`config.mk`:
```
export PLATFORM = asap7
export DESIGN_NAME = float_accum_seq
export DESIGN_NICKNAME = d
export VERILOG_FILES = /design/src/rtl/float_accum_seq.sv
export SDC_FILE = /design/constraint.sdc
export NUM_CORES = 1
export LEC_CHECK = 0
export ABC_AREA = 0
export BUFFER_PORTS_ARGS = -buffer_cell BUFx2_ASAP7_75t_R
export CORE_MARGIN = 1
export CORE_UTILIZATION = 29
export CORNER = BC
export CTS_CLUSTER_DIAMETER = 15
export DETAILED_ROUTE_END_ITERATION = 8
export GPL_TIMING_DRIVEN = 1
export HOLD_SLACK_MARGIN = 12.0
export SLEW_MARGIN = 20
export SYNTH_ARGS = -nofsm -noshare
export SYNTH_HDL_FRONTEND = slang
export SYNTH_SLANG_ARGS = --single-unit
```
`constraint.sdc`:
```
# times in ps, capacitances in fF
create_clock -name clk -period 380 [get_ports clk]
set_input_delay 76 -clock clk [delete_from_list [all_inputs] [get_ports clk]]
set_output_delay 76 -clock clk [all_outputs]
set_load 5 [all_outputs]
```
`src/rtl/float_accum_seq.sv`:
```
`default_nettype none
// ============================================================================
//  Module   : float_accum_seq
//  Purpose  : Job sequencer for one float accumulator instance. Latches a job
//             configuration, drives the accumulator run/running/stride/delay
//             controls and emits a one-cycle indexed strobe in the exact
//             cycle each window result is valid on the accumulator output.
//  Revision : 1.0  initial release
// ============================================================================
module float_accum_seq #(
    parameter int STRIDE_W = 16,
    parameter int DELAY_W  = 7,
    parameter int CNT_W    = 16,
    parameter int RES_LAT  = 4
) (
    input  logic                clk,
    input  logic                rst,
    input  logic                i_start,
    input  logic                i_abort,
    input  logic [STRIDE_W-1:0] i_cfg_stride,
    input  logic [DELAY_W-1:0]  i_cfg_delay,
    input  logic [CNT_W-1:0]    i_cfg_windows,
    output logic                o_busy,
    output logic                o_done,
    output logic                o_acc_run,
    output logic                o_acc_running,
    output logic [STRIDE_W-1:0] o_acc_stride_minus_one,
    output logic [DELAY_W-1:0]  o_acc_delay0,
    output logic                o_res_valid,
    output logic [CNT_W-1:0]    o_res_index,
    output logic                o_res_last
);

    typedef enum logic [1:0] {
        S_IDLE  = 2'd0,
        S_WAIT  = 2'd1,
        S_ACCUM = 2'd2,
        S_DRAIN = 2'd3
    } state_t;

    state_t              r_state;
    logic [STRIDE_W-1:0] r_cfg_stride;
    logic [DELAY_W-1:0]  r_cfg_delay;
    logic [CNT_W-1:0]    r_cfg_windows;
    logic [DELAY_W-1:0]  r_dcnt;      // cycles spent in WAIT since R
    logic [STRIDE_W-1:0] r_scnt;      // sample position inside current window
    logic [CNT_W-1:0]    r_wcnt;      // window currently being accumulated
    logic [CNT_W-1:0]    r_ridx;      // index of the next result strobe
    logic [RES_LAT-1:0]  r_pipe;      // one marker per closed window, in flight
    logic                r_busy;
    logic                r_run;
    logic                r_done0;     // completion pulse of an empty job

    logic                w_last;
    logic                w_res_valid;
    logic                w_res_last;
    logic                w_final;
    logic [RES_LAT-1:0]  w_pipe_next;

    // Window-close detection, result strobe decode and marker pipe shift
    always_comb begin
        w_last      = (r_state == S_ACCUM) && (r_scnt == r_cfg_stride);
        w_res_valid = r_pipe[RES_LAT-1];
        w_res_last  = w_res_valid && (r_ridx == (r_cfg_windows - CNT_W'(1)));
        w_final     = w_res_last && r_busy;
        w_pipe_next = r_pipe << 1;
        w_pipe_next[0] = w_last;
    end

    // Job state machine, counters and registered control outputs
    always_ff @(posedge clk or posedge rst) begin
        if (rst) begin
            r_state       <= S_IDLE;
            r_cfg_stride  <= '0;
            r_cfg_delay   <= '0;
            r_cfg_windows <= '0;
            r_dcnt        <= '0;
            r_scnt        <= '0;
            r_wcnt        <= '0;
            r_ridx        <= '0;
            r_pipe        <= '0;
            r_busy        <= 1'b0;
            r_run         <= 1'b0;
            r_done0       <= 1'b0;
        end else begin
            r_run   <= 1'b0;
            r_done0 <= 1'b0;
            if (r_state == S_IDLE) begin
                if (i_start) begin
                    r_cfg_stride  <= i_cfg_stride;
                    r_cfg_delay   <= i_cfg_delay;
                    r_cfg_windows <= i_cfg_windows;
                    if (i_cfg_windows == '0) begin
                        r_done0 <= 1'b1;
                    end else begin
                        r_run   <= 1'b1;
                        r_busy  <= 1'b1;
                        r_state <= S_WAIT;
                        r_dcnt  <= '0;
                        r_scnt  <= '0;
                        r_wcnt  <= '0;
                        r_ridx  <= '0;
                        r_pipe  <= '0;
                    end
                end
            end else if (i_abort) begin
                // Cancel: discard in-flight results, no completion pulse
                r_state <= S_IDLE;
                r_busy  <= 1'b0;
                r_pipe  <= '0;
                r_ridx  <= '0;
            end else begin
                r_pipe <= w_pipe_next;
                if (w_res_valid) begin
                    r_ridx <= r_ridx + CNT_W'(1);
                end
                case (r_state)
                    S_WAIT: begin
                        if (r_dcnt == r_cfg_delay) begin
                            r_state <= S_ACCUM;
                            r_scnt  <= '0;
                        end else begin
                            r_dcnt <= r_dcnt + DELAY_W'(1);
                        end
                    end
                    S_ACCUM: begin
                        if (w_last) begin
                            r_scnt <= '0;
                            if (r_wcnt == (r_cfg_windows - CNT_W'(1))) begin
                                r_state <= S_DRAIN;
                            end else begin
                                r_wcnt <= r_wcnt + CNT_W'(1);
                            end
                        end else begin
                            r_scnt <= r_scnt + STRIDE_W'(1);
                        end
                    end
                    S_DRAIN: begin
                        if (w_final) begin
                            r_state <= S_IDLE;
                            r_busy  <= 1'b0;
                            r_pipe  <= '0;
                            r_ridx  <= '0;
                        end
                    end
                    default: begin
                        r_state <= S_IDLE;
                        r_busy  <= 1'b0;
                    end
                endcase
            end
        end
    end

    assign o_busy                 = r_busy;
    assign o_acc_running          = r_busy;
    assign o_acc_run              = r_run;
    assign o_acc_stride_minus_one = r_cfg_stride;
    assign o_acc_delay0           = r_cfg_delay;
    assign o_res_valid            = w_res_valid;
    assign o_res_index            = w_res_valid ? r_ridx : '0;
    assign o_res_last             = w_res_last;
    // An abort in the final strobe cycle still shows the result but not done
    assign o_done                 = r_done0 | (w_final & ~i_abort);

endmodule
`default_nettype wire

```
==> flow_metrics.env, run 1 <==
export IMPL_core_area_um2=369.6
export IMPL_clkPwrFrac_pct=11.8
export IMPL_r2r_start="r_cfg_windows[6]"
export IMPL_synth_cell_types=42
export IMPL_slew_violations=0
export IMPL_drt_iter0_markers=194
export IMPL_r2r_end="r_ridx[7]"
export IMPL_die_x_um=21.35
export IMPL_p_seq_share_pct=27.5
export IMPL_hold_viol_final=0
export IMPL_netlist_area_um2=108.5
export IMPL_drt_wl_total_mm=2.444
export IMPL_arrival_ps=313
export IMPL_portBuffers=87
export IMPL_reg2reg_depth=10
export IMPL_postLayoutSetupSlackWorst_ps=-8.730
export IMPL_cts_buffers=9
export IMPL_cellLeakagePower_nw=69.44
export IMPL_crit_type="register to output port"
export IMPL_grt_pass1_wl_mm=3.764
export IMPL_max_stage_delay_ps=46
export IMPL_power_switching_mw=0.8195
export IMPL_stdcell_area_um2=125.4
export IMPL_ant_nets=0
export IMPL_ys_seq_area_share_pct=35.97
export IMPL_vias_per_cell=6.946
export IMPL_diodes=0
export IMPL_drive_above_1_share_pct=40.30
export IMPL_crit_chain="AND4x2 -> BUFx3 -> AND3x1 -> XNOR2x2 -> XNOR2x2 -> OR5x1 -> OR4x1 -> OAI21x1 -> BUFx3"
export IMPL_place_gp_congestion=0.5743
export IMPL_setup_viol=1
export IMPL_ioPinCount=88
export IMPL_first_pass_iters=3
export IMPL_skew_ps=5.633
export IMPL_min_path_type="input port to register"
export IMPL_holdPathStages=2
export IMPL_worstHoldEndpoint="o_acc_delay0[5]"
export IMPL_synth_avg_cell_area_um2=0.1338
export IMPL_critical_path_required_ps=304
export IMPL_rows=71
export IMPL_grt_start_max_net_pins=47
export IMPL_drv_cap=0
export IMPL_ir_drop_mv=3.615
export IMPL_fin_nets=1028
export IMPL_period_share_pct=102.3
export IMPL_seqCellArea_um2=39.05
export IMPL_utilization_pct=33.94
export IMPL_drc_errors=0
export IMPL_multiInputGateArea_um2=61.15
export IMPL_cp_end_kind="output port"
export IMPL_ys_warnings_count=1
export IMPL_rsz0062_at_grt="true"
export IMPL_worstPathMaxFanout=4
export IMPL_synth_cells=811
export IMPL_slew_headroom_pct=51.11
export IMPL_status="complete, but fails checks"
export IMPL_cts_tree="done"
export IMPL_fmax_ghz=2.572
export IMPL_yosys_register_bits=103
export IMPL_cts_buffer_depth=2
export IMPL_slowest_stage="DFFASRHQNx1"
export IMPL_p_sw_share_pct=40.36
export IMPL_finalNonFillerCells=1132
export IMPL_post_route_min_period_ps=388.7
export IMPL_holdBufCountCts=0
export IMPL_pwr_density_cell_nw_per_um2=16190
export IMPL_pre_cts_slack_ps=34.28
export IMPL_start_util_pct=29.37
export IMPL_clk_pin_slew_ps=25
export IMPL_htreeDepth=3
export IMPL_hpwl_mm=1.885
export IMPL_insertion_delay_ps=53
export IMPL_die_y_um=21.35
export IMPL_whs_ps=35.33
export IMPL_area_delta_synth_final_pct=15.54
export IMPL_grt_pass1_vias=7051
export IMPL_num_vias=7863
export IMPL_clockRootBuffer="BUFx4"
export IMPL_fin_tns_setup_ps=-8.730
export IMPL_hold_start="i_cfg_delay[5]"
export IMPL_power_total_mw=2.030
export IMPL_dp_cells=1102
export IMPL_wl_per_cell_um=2.159
export IMPL_fillers=1748
export IMPL_design_die_area_um2=455.7
export IMPL_p_int_mw=1.211
export IMPL_combPwrFrac_pct=60.7
export IMPL_overflow=0
export IMPL_place_area_um2=120.6
export IMPL_track_usage_pct=6.455
export IMPL_reg2reg_slack_ps=38
export IMPL_worstMarginPinSlew_ps=156.4
export IMPL_start_kind="register"
export IMPL_clock_sinks=103
export IMPL_failed_checks="negative setup slack"
-- layout by cell type (no fill, tap or decap), types with 24 or more instances in the layout --
cell type	instances
AND2x2	28
AND3x1	35
AND4x1	24
AO21x1	48
BUFx2	87
BUFx3	29
DFFASRHQNx1	103
INVx1	74
NAND2x1	35
NOR2x1	43
OA21x2	62
OAI21x1	25
OR2x2	52
OR3x1	30
TIEHIx1	103
XNOR2x2	64
-- flip-flops by register name (all words and copies together) (netlist names) --
signal,cells
r_dcnt,7
o_acc_delay0,7
r_wcnt,16
r_state,2
r_cfg_windows,16
o_acc_run,1
r_scnt,16
r_pipe,4
r_ridx,16
r_done0,1
o_acc_running,1
o_acc_stride_minus_one,16
-- synthesized netlist by cell type --
| master | n | area share, % |
|---|---|---|
| AO21x2 | 4 | 0.38 |
| OR5x1 | 13 | 1.4 |
| XNOR2x2 | 64 | 9.5 |
| OAI21x1 | 25 | 2.7 |
| OA31x2 | 1 | 0.20 |
| BUFx2 | 53 | 3.6 |
| BUFx6f | 4 | 0.54 |
| TIEHIx1 | 1 | 0.040 |
| XOR2x2 | 16 | 2.4 |
| INVx2 | 1 | 0.054 |
| DFFASRHQNx1 | 103 | 36 |
| BUFx3 | 7 | 0.56 |
| AND4x2 | 2 | 0.21 |
| OR4x2 | 1 | 0.11 |
| OR3x1 | 30 | 2.4 |
| OA22x2 | 1 | 0.13 |
| AND2x2 | 29 | 2.3 |
| AOI22x1 | 1 | 0.13 |
| AND5x1 | 7 | 0.75 |
| AO211x2 | 1 | 0.21 |
| OA211x2 | 13 | 1.4 |
| NAND2x1 | 35 | 2.8 |
| AOI211x1 | 1 | 0.16 |
| XOR2x1 | 1 | 0.16 |
| AO31x2 | 1 | 0.21 |
| AO21x1 | 48 | 3.9 |
| AOI21x1 | 5 | 0.54 |
| OR4x1 | 18 | 1.7 |
| OR2x2 | 52 | 4.2 |
| AND3x1 | 39 | 3.1 |
| AND4x1 | 25 | 2.4 |
| INVx1 | 75 | 3.0 |
| OAI22x1 | 7 | 0.94 |
| AO22x1 | 2 | 0.24 |
| BUFx4f | 3 | 0.32 |
| AO221x1 | 1 | 0.13 |
| OA21x2 | 62 | 5.8 |
| AO32x1 | 9 | 0.97 |
| NAND2x2 | 1 | 0.13 |
| NAND3x1 | 2 | 0.30 |
| NOR2x1 | 43 | 3.5 |
| NOR3x1 | 4 | 0.59 |
-- critical path, delay by kind of cell (launching register included) --
family	cells	cell delay, ps
xor+xnor	2	51
compound gates	1	11
simple gates	4	115
flops	1	46
buf+inv	2	35
-- worst max path at each step --
stage / start / to / cells past startpoint
detailed placement: r_cfg_windows[3] / o_done / 8
global route: r_cfg_windows[2] / o_done / 9
finish: r_cfg_windows[3] / o_done / 9
global placement: r_cfg_windows[1] / o_done / 8
CTS: r_cfg_windows[1] / o_done / 9
floorplan: r_cfg_windows[7] / o_done / 9
-- power groups by stage --
stage | Sequential, mW | Clock [mW] | Combinational, mW
after global placement | 0.569 | 0 | 1.17
after floorplan | 0.554 | 0 | 1.03
after CTS | 0.560 | 0.244 | 1.23
after detailed placement | 0.570 | 0 | 1.17
final | 0.559 | 0.240 | 1.23
after global routing | 0.566 | 0.253 | 1.28
-- cell families after synthesis --
logic type,share of synthesized area [%]
compound gates,18.04
xor+xnor,11.98
buf+inv,8.059
flops,35.97
other cells,0.04030
simple gates,25.91
-- metal layers --
layer	up-vias	global-route usage, %	wire length (um)
M3	421	12.61	1171
M6	0	0	0
M1	2993	-	-
M2	4405	14.91	969
M4	44	2.652	249
M5	0	1.359	53
M7	-	0	0
-- what timing repair did --
| item | in CTS | in global routing |
|---|---|---|
| hold endpoints to repair | 0 | 0 |
| gates resized for setup | 19 | 2 |
| setup buffers | 14 | 0 |
| pin swaps | 12 | 3 |
| endpoints found under the setup margin | 2 | 2 |
-- final cells by class --
cell class | count | share of cell area (%)
sequential | 103 | 31.13
tie | 103 | 3.592
multi-input combinational | 564 | 48.76
clock buffer | 12 | 1.035
timing repair buffer | 128 | 8.684
clock inverter | 4 | 0.8254
tap | 142 | 3.302
inverter | 76 | 2.674
(Power assumes the default switching activity.)
==> run 2: changes to the inputs <==
- CAP_MARGIN: not set -> 40
- clock period: 380 -> 490 ps (I/O delays scaled with it)
==> flow_metrics.env, run 2 (synthesis results as in run 1) <==
export IMPL_htreeDepth=3
export IMPL_worstMarginPinSlew_ps=160.3
export IMPL_fin_tns_setup_ps=0
export IMPL_drv_cap=0
export IMPL_vias_per_cell=6.956
export IMPL_insertion_delay_ps=52
export IMPL_overflow=0
export IMPL_diodes=0
export IMPL_design_die_area_um2=455.7
export IMPL_num_vias=7665
export IMPL_wl_m3_mm=1.159
export IMPL_cts_buffer_depth=2
export IMPL_rows=71
export IMPL_arrival_ps=375
export IMPL_slew_violations=0
export IMPL_drt_iter0_markers=176
export IMPL_route_m4_wl_um=277
export IMPL_setup_viol=0
export IMPL_ioPinCount=88
export IMPL_fin_nets=999
export IMPL_start_kind="register"
export IMPL_ant_nets=0
export IMPL_power_total_mw=1.484
export IMPL_cts_buffers=9
export IMPL_layout_common_cells="103 x DFFASRHQNx1, 103 x TIEHIx1, 88 x BUFx2, 74 x INVx1, 64 x XNOR2x2"
export IMPL_hold_viol_final=0
export IMPL_critPathTopFamily="simple AND/OR/NAND/NOR gates"
export IMPL_crit_buf_inv=1
export IMPL_skew_ps=3.998
export IMPL_place_gp_congestion=0.5727
export IMPL_clk_pin_slew_ps=23
export IMPL_whs_ps=39.36
export IMPL_slew_headroom_pct=49.92
export IMPL_die_x_um=21.35
export IMPL_wl_per_cell_um=2.206
export IMPL_period_share_pct=96.44
export IMPL_status="finished clean"
export IMPL_rsz0062_at_grt="false"
export IMPL_cellLeakagePower_nw=65.73
export IMPL_core_area_um2=369.6
export IMPL_grt_pass1_wl_mm=3.754
export IMPL_first_pass_iters=4
export IMPL_post_route_min_period_ps=472.6
export IMPL_cts_tree="done"
export IMPL_grt_start_max_net_pins=45
export IMPL_cts_resized=0
export IMPL_wl_m2_um=949
export IMPL_drc_errors=0
export IMPL_drt_wl_total_mm=2.431
export IMPL_area_delta_synth_final_pct=11.81
export IMPL_worstPathMaxFanout=12
export IMPL_cp_end_kind="output port"
export IMPL_track_usage_pct=6.483
export IMPL_seqCellArea_um2=39.05
export IMPL_crit_top_cell="OR4x1"
export IMPL_stdcell_area_um2=121.4
export IMPL_min_path_type="register to register"
export IMPL_multiInputGateArea_um2=60.71
export IMPL_pre_cts_slack_ps=80.26
export IMPL_grt_pass1_vias=6962
export IMPL_crit_type="register to output port"
export IMPL_critical_path_required_ps=392
export IMPL_start_util_pct=29.37
export IMPL_slowest_stage="DFFASRHQNx1"
export IMPL_place_area_um2=119.7
export IMPL_top_layer="M5"
export IMPL_fillers=1768
export IMPL_postLayoutSetupSlackWorst_ps=17.44
export IMPL_holdBufCountCts=0
export IMPL_clock_sinks=103
export IMPL_clockRootBuffer="BUFx4"
export IMPL_drive_above_1_share_pct=37.92
export IMPL_fmax_ghz=2.116
export IMPL_crit_chain="AND4x1 -> AND3x1 -> XNOR2x2 -> OR4x1 -> OR4x1 -> OR4x1 -> OAI21x1 -> BUFx2"
export IMPL_ir_drop_mv=2.880
export IMPL_max_stage_delay_ps=67
export IMPL_portBuffers=87
export IMPL_hpwl_mm=1.881
export IMPL_pwr_density_cell_nw_per_um2=12230
export IMPL_postCtsSetupBuffers=0
export IMPL_die_y_um=21.35
[run 2: cell count changes in the layout (fill, tap and decap cells not counted), moves of 3 or more]
| cell | change |
|---|---|
| AND3x1 | +4 |
| AND3x4 | -3 |
| BUFx6f | -12 |
| BUFx3 | -20 |
[run 2: final timing paths]
path | depth (start not counted) | startpoint | endpoint | slack [ps]
min in group asynchronous | 2 | rst | o_acc_delay0[5] | 42
min reg2reg | 1 | r_pipe[2] | r_pipe[3] | 39
max | 8 | r_cfg_windows[5] | o_done | 17
min | 1 | r_pipe[2] | r_pipe[3] | 39
max in group asynchronous | 4 | rst | r_cfg_windows[7] | 366
max reg2reg | 8 | r_cfg_windows[5] | r_ridx[5] | 123
[run 2: layout make-up]
cell class	count	share of cell area, %
Clock inverter	5	0.5766
Tap cell	142	3.412
Timing Repair Buffer	99	6.523
Inverter	76	2.763
Clock buffer	10	0.8169
Multi-Input combinational cell	564	50.02
Tie cell	103	3.712
Sequential cell	103	32.17
[run 2: stage by stage]
stage | utilization (%) | std cells
6_report | 32.84 | 1102
2_1_floorplan | - | 913
5_1_grt | 32.84 | 1102
3_5_place_dp | 32.38 | 1087
4_1_cts | 32.84 | 1102
3_3_place_gp | 32.21 | 1085
[run 2: worst reg2reg max path: stages, from the launching register on]
cell,delay (ps)
DFFASRHQNx1,67
AND4x1,57
AND3x1,46
XNOR2x2,32
OR4x1,25
OR4x1,27
OR4x2,53
AND5x1,42
AO21x1,16
[run 2: per-layer routing]
layer / track usage, % / vias to the layer above
M1: - / 2935
M2: 14.79 / 4297
M3: 12.55 / 394
M4: 3.087 / 39
M5: 1.297 / 0
M6: 0 / 0
M7: 0 / -
[run 2: where the power goes]
part / total [mW] / internal, mW / leakage (nW) / switching (mW)
registers: 0.469 / 0.357 / 11.3 / 0.112
logic: 0.846 / 0.457 / 53.3 / 0.389
clock network: 0.170 / 0.0549 / 1.12 / 0.115
==> run 3: changes to the inputs <==
- REMOVE_ABC_BUFFERS: not set -> 1
==> flow_metrics.env, run 3 (synthesis results as in run 1) <==
export IMPL_cts_tree="done"
export IMPL_cts_resized=0
export IMPL_grt_pass1_vias=7047
export IMPL_crit_path_start="r_cfg_windows[4]"
export IMPL_crit_type="register to output port"
export IMPL_hpwl_mm=1.806
export IMPL_rsz0062_at_grt="false"
export IMPL_pre_cts_slack_ps=64.97
export IMPL_critical_path_required_ps=392
export IMPL_stdcell_area_um2=120.6
export IMPL_design_die_area_um2=455.7
export IMPL_pwr_density_cell_nw_per_um2=12400
export IMPL_ir_drop_mv=2.929
export IMPL_crit_buf_inv=1
export IMPL_overflow=0
export IMPL_die_x_um=21.35
export IMPL_hold_start="r_wcnt[11]"
export IMPL_status="finished clean"
export IMPL_drt_wl_total_mm=2.425
export IMPL_ant_nets=0
export IMPL_rows=71
export IMPL_fin_tns_setup_ps=0
export IMPL_core_area_um2=369.6
export IMPL_post_route_min_period_ps=477.7
export IMPL_cts_buffer_depth=2
export IMPL_slew_violations=0
export IMPL_reg2reg_slack_ps=118
export IMPL_slowest_stage="DFFASRHQNx1"
export IMPL_period_share_pct=97.50
export IMPL_start_util_pct=29.37
export IMPL_hold_viol_final=0
export IMPL_crit_top_cell="OR4x1"
export IMPL_max_stage_delay_ps=72
export IMPL_postCtsSetupBuffers=0
export IMPL_num_vias=7768
export IMPL_setup_viol=0
export IMPL_fin_nets=996
export IMPL_track_usage_pct=6.316
export IMPL_vias_per_cell=7.068
export IMPL_first_pass_iters=4
export IMPL_die_y_um=21.35
export IMPL_worstPathMaxFanout=12
export IMPL_diodes=0
export IMPL_grt_start_max_net_pins=64
export IMPL_layout_common_cells="103 x DFFASRHQNx1, 103 x TIEHIx1, 89 x BUFx2, 74 x INVx1, 64 x XNOR2x2"
export IMPL_r2r_start="r_cfg_windows[4]"
export IMPL_place_area_um2=118.9
export IMPL_grt_pass1_wl_mm=3.688
export IMPL_clk_pin_slew_ps=23
export IMPL_start_kind="register"
export IMPL_insertion_delay_ps=53
export IMPL_route_m4_wl_um=171
export IMPL_min_path_type="register to register"
export IMPL_skew_ps=4.675
export IMPL_drv_cap=0
export IMPL_worstMarginPinSlew_ps=165.0
export IMPL_place_gp_congestion=0.5469
export IMPL_drt_iter0_markers=187
export IMPL_drive_above_1_share_pct=37.62
export IMPL_clock_sinks=103
export IMPL_fmax_ghz=2.093
export IMPL_area_delta_synth_final_pct=11.11
export IMPL_htreeDepth=3
export IMPL_portBuffers=87
export IMPL_fillers=1833
export IMPL_finalNonFillerCells=1099
export IMPL_ioPinCount=88
export IMPL_wl_m3_mm=1.164
export IMPL_critPathTopFamily="simple AND/OR/NAND/NOR gates"
export IMPL_wl_m2_mm=1.011
export IMPL_cp_end_kind="output port"
export IMPL_wl_per_cell_um=2.207
export IMPL_drc_errors=0
export IMPL_cellLeakagePower_nw=65.14
export IMPL_clockRootBuffer="BUFx4"
export IMPL_slew_headroom_pct=48.45
export IMPL_postLayoutSetupSlackWorst_ps=12.26
export IMPL_cts_buffers=9
export IMPL_dp_cells=1083
export IMPL_arrival_ps=380
export IMPL_crit_chain="AND4x1 -> AND3x1 -> XNOR2x2 -> OR4x1 -> OR4x1 -> OR4x1 -> OAI21x1 -> BUFx2"
[run 3: where the power goes]
group	total, mW	switching [mW]	internal (mW)
Combinational	0.837	0.384	0.453
Clock	0.183	0.108	0.0750
Sequential	0.475	0.118	0.358
[run 3: area by class of cell]
class                           count  area [um2]  area share [%]
Clock buffer                       13       1.473           1.221
Clock inverter                      2      0.1750          0.1451
Inverter                           76       3.353           2.780
Multi-Input combinational cell    565       60.81           50.42
Sequential cell                   103       39.05           32.37
Tap cell                          142       4.141           3.433
Tie cell                          103       4.505           3.735
Timing Repair Buffer               95       7.100           5.887
[run 3: worst reg2reg max path: cells and delay by family, from the launching register on]
kind / cells / stage delay [ps]
AND/OR/NAND/NOR: 6 / 248
flip-flops: 1 / 72
XOR/XNOR: 1 / 31
AO/OA/AOI/OAI: 1 / 18
[run 3: per-layer routing]
metal | global-route usage, % | vias to the layer above | share of wire, %
M7 | 0 | - | 0
M1 | - | 2931 | -
M4 | 1.552 | 74 | 7.1
M3 | 12.41 | 376 | 48
M6 | 0 | 0 | 0
M2 | 15.09 | 4387 | 42
M5 | 1.767 | 0 | 3.2
[run 3: worst paths after layout]
kind	to	cells after the start
max reg2reg	r_ridx[13]	8
max in group asynchronous	o_acc_stride_minus_one[8]	3
max	o_done	8
min reg2reg	r_wcnt[11]	1
min in group asynchronous	o_acc_delay0[2]	2
min	r_wcnt[11]	1
[run 3: per-stage QoR]
stage | utilization [%] | hold WS, ps | power, mW
2_1_floorplan | - | 39.05 | 1.181
3_3_place_gp | 32.16 | 40.37 | 1.315
3_5_place_dp | 32.16 | 40.52 | 1.319
4_1_cts | 32.61 | 40.76 | 1.500
5_1_grt | 32.64 | 41.80 | 1.548
6_report | 32.64 | 40.50 | 1.496
[run 3: what timing repair did]
action	4_1_cts	5_1_grt
hold buffers	0	0
endpoints found under the setup margin	0	1
endpoints found under the hold margin	0	0
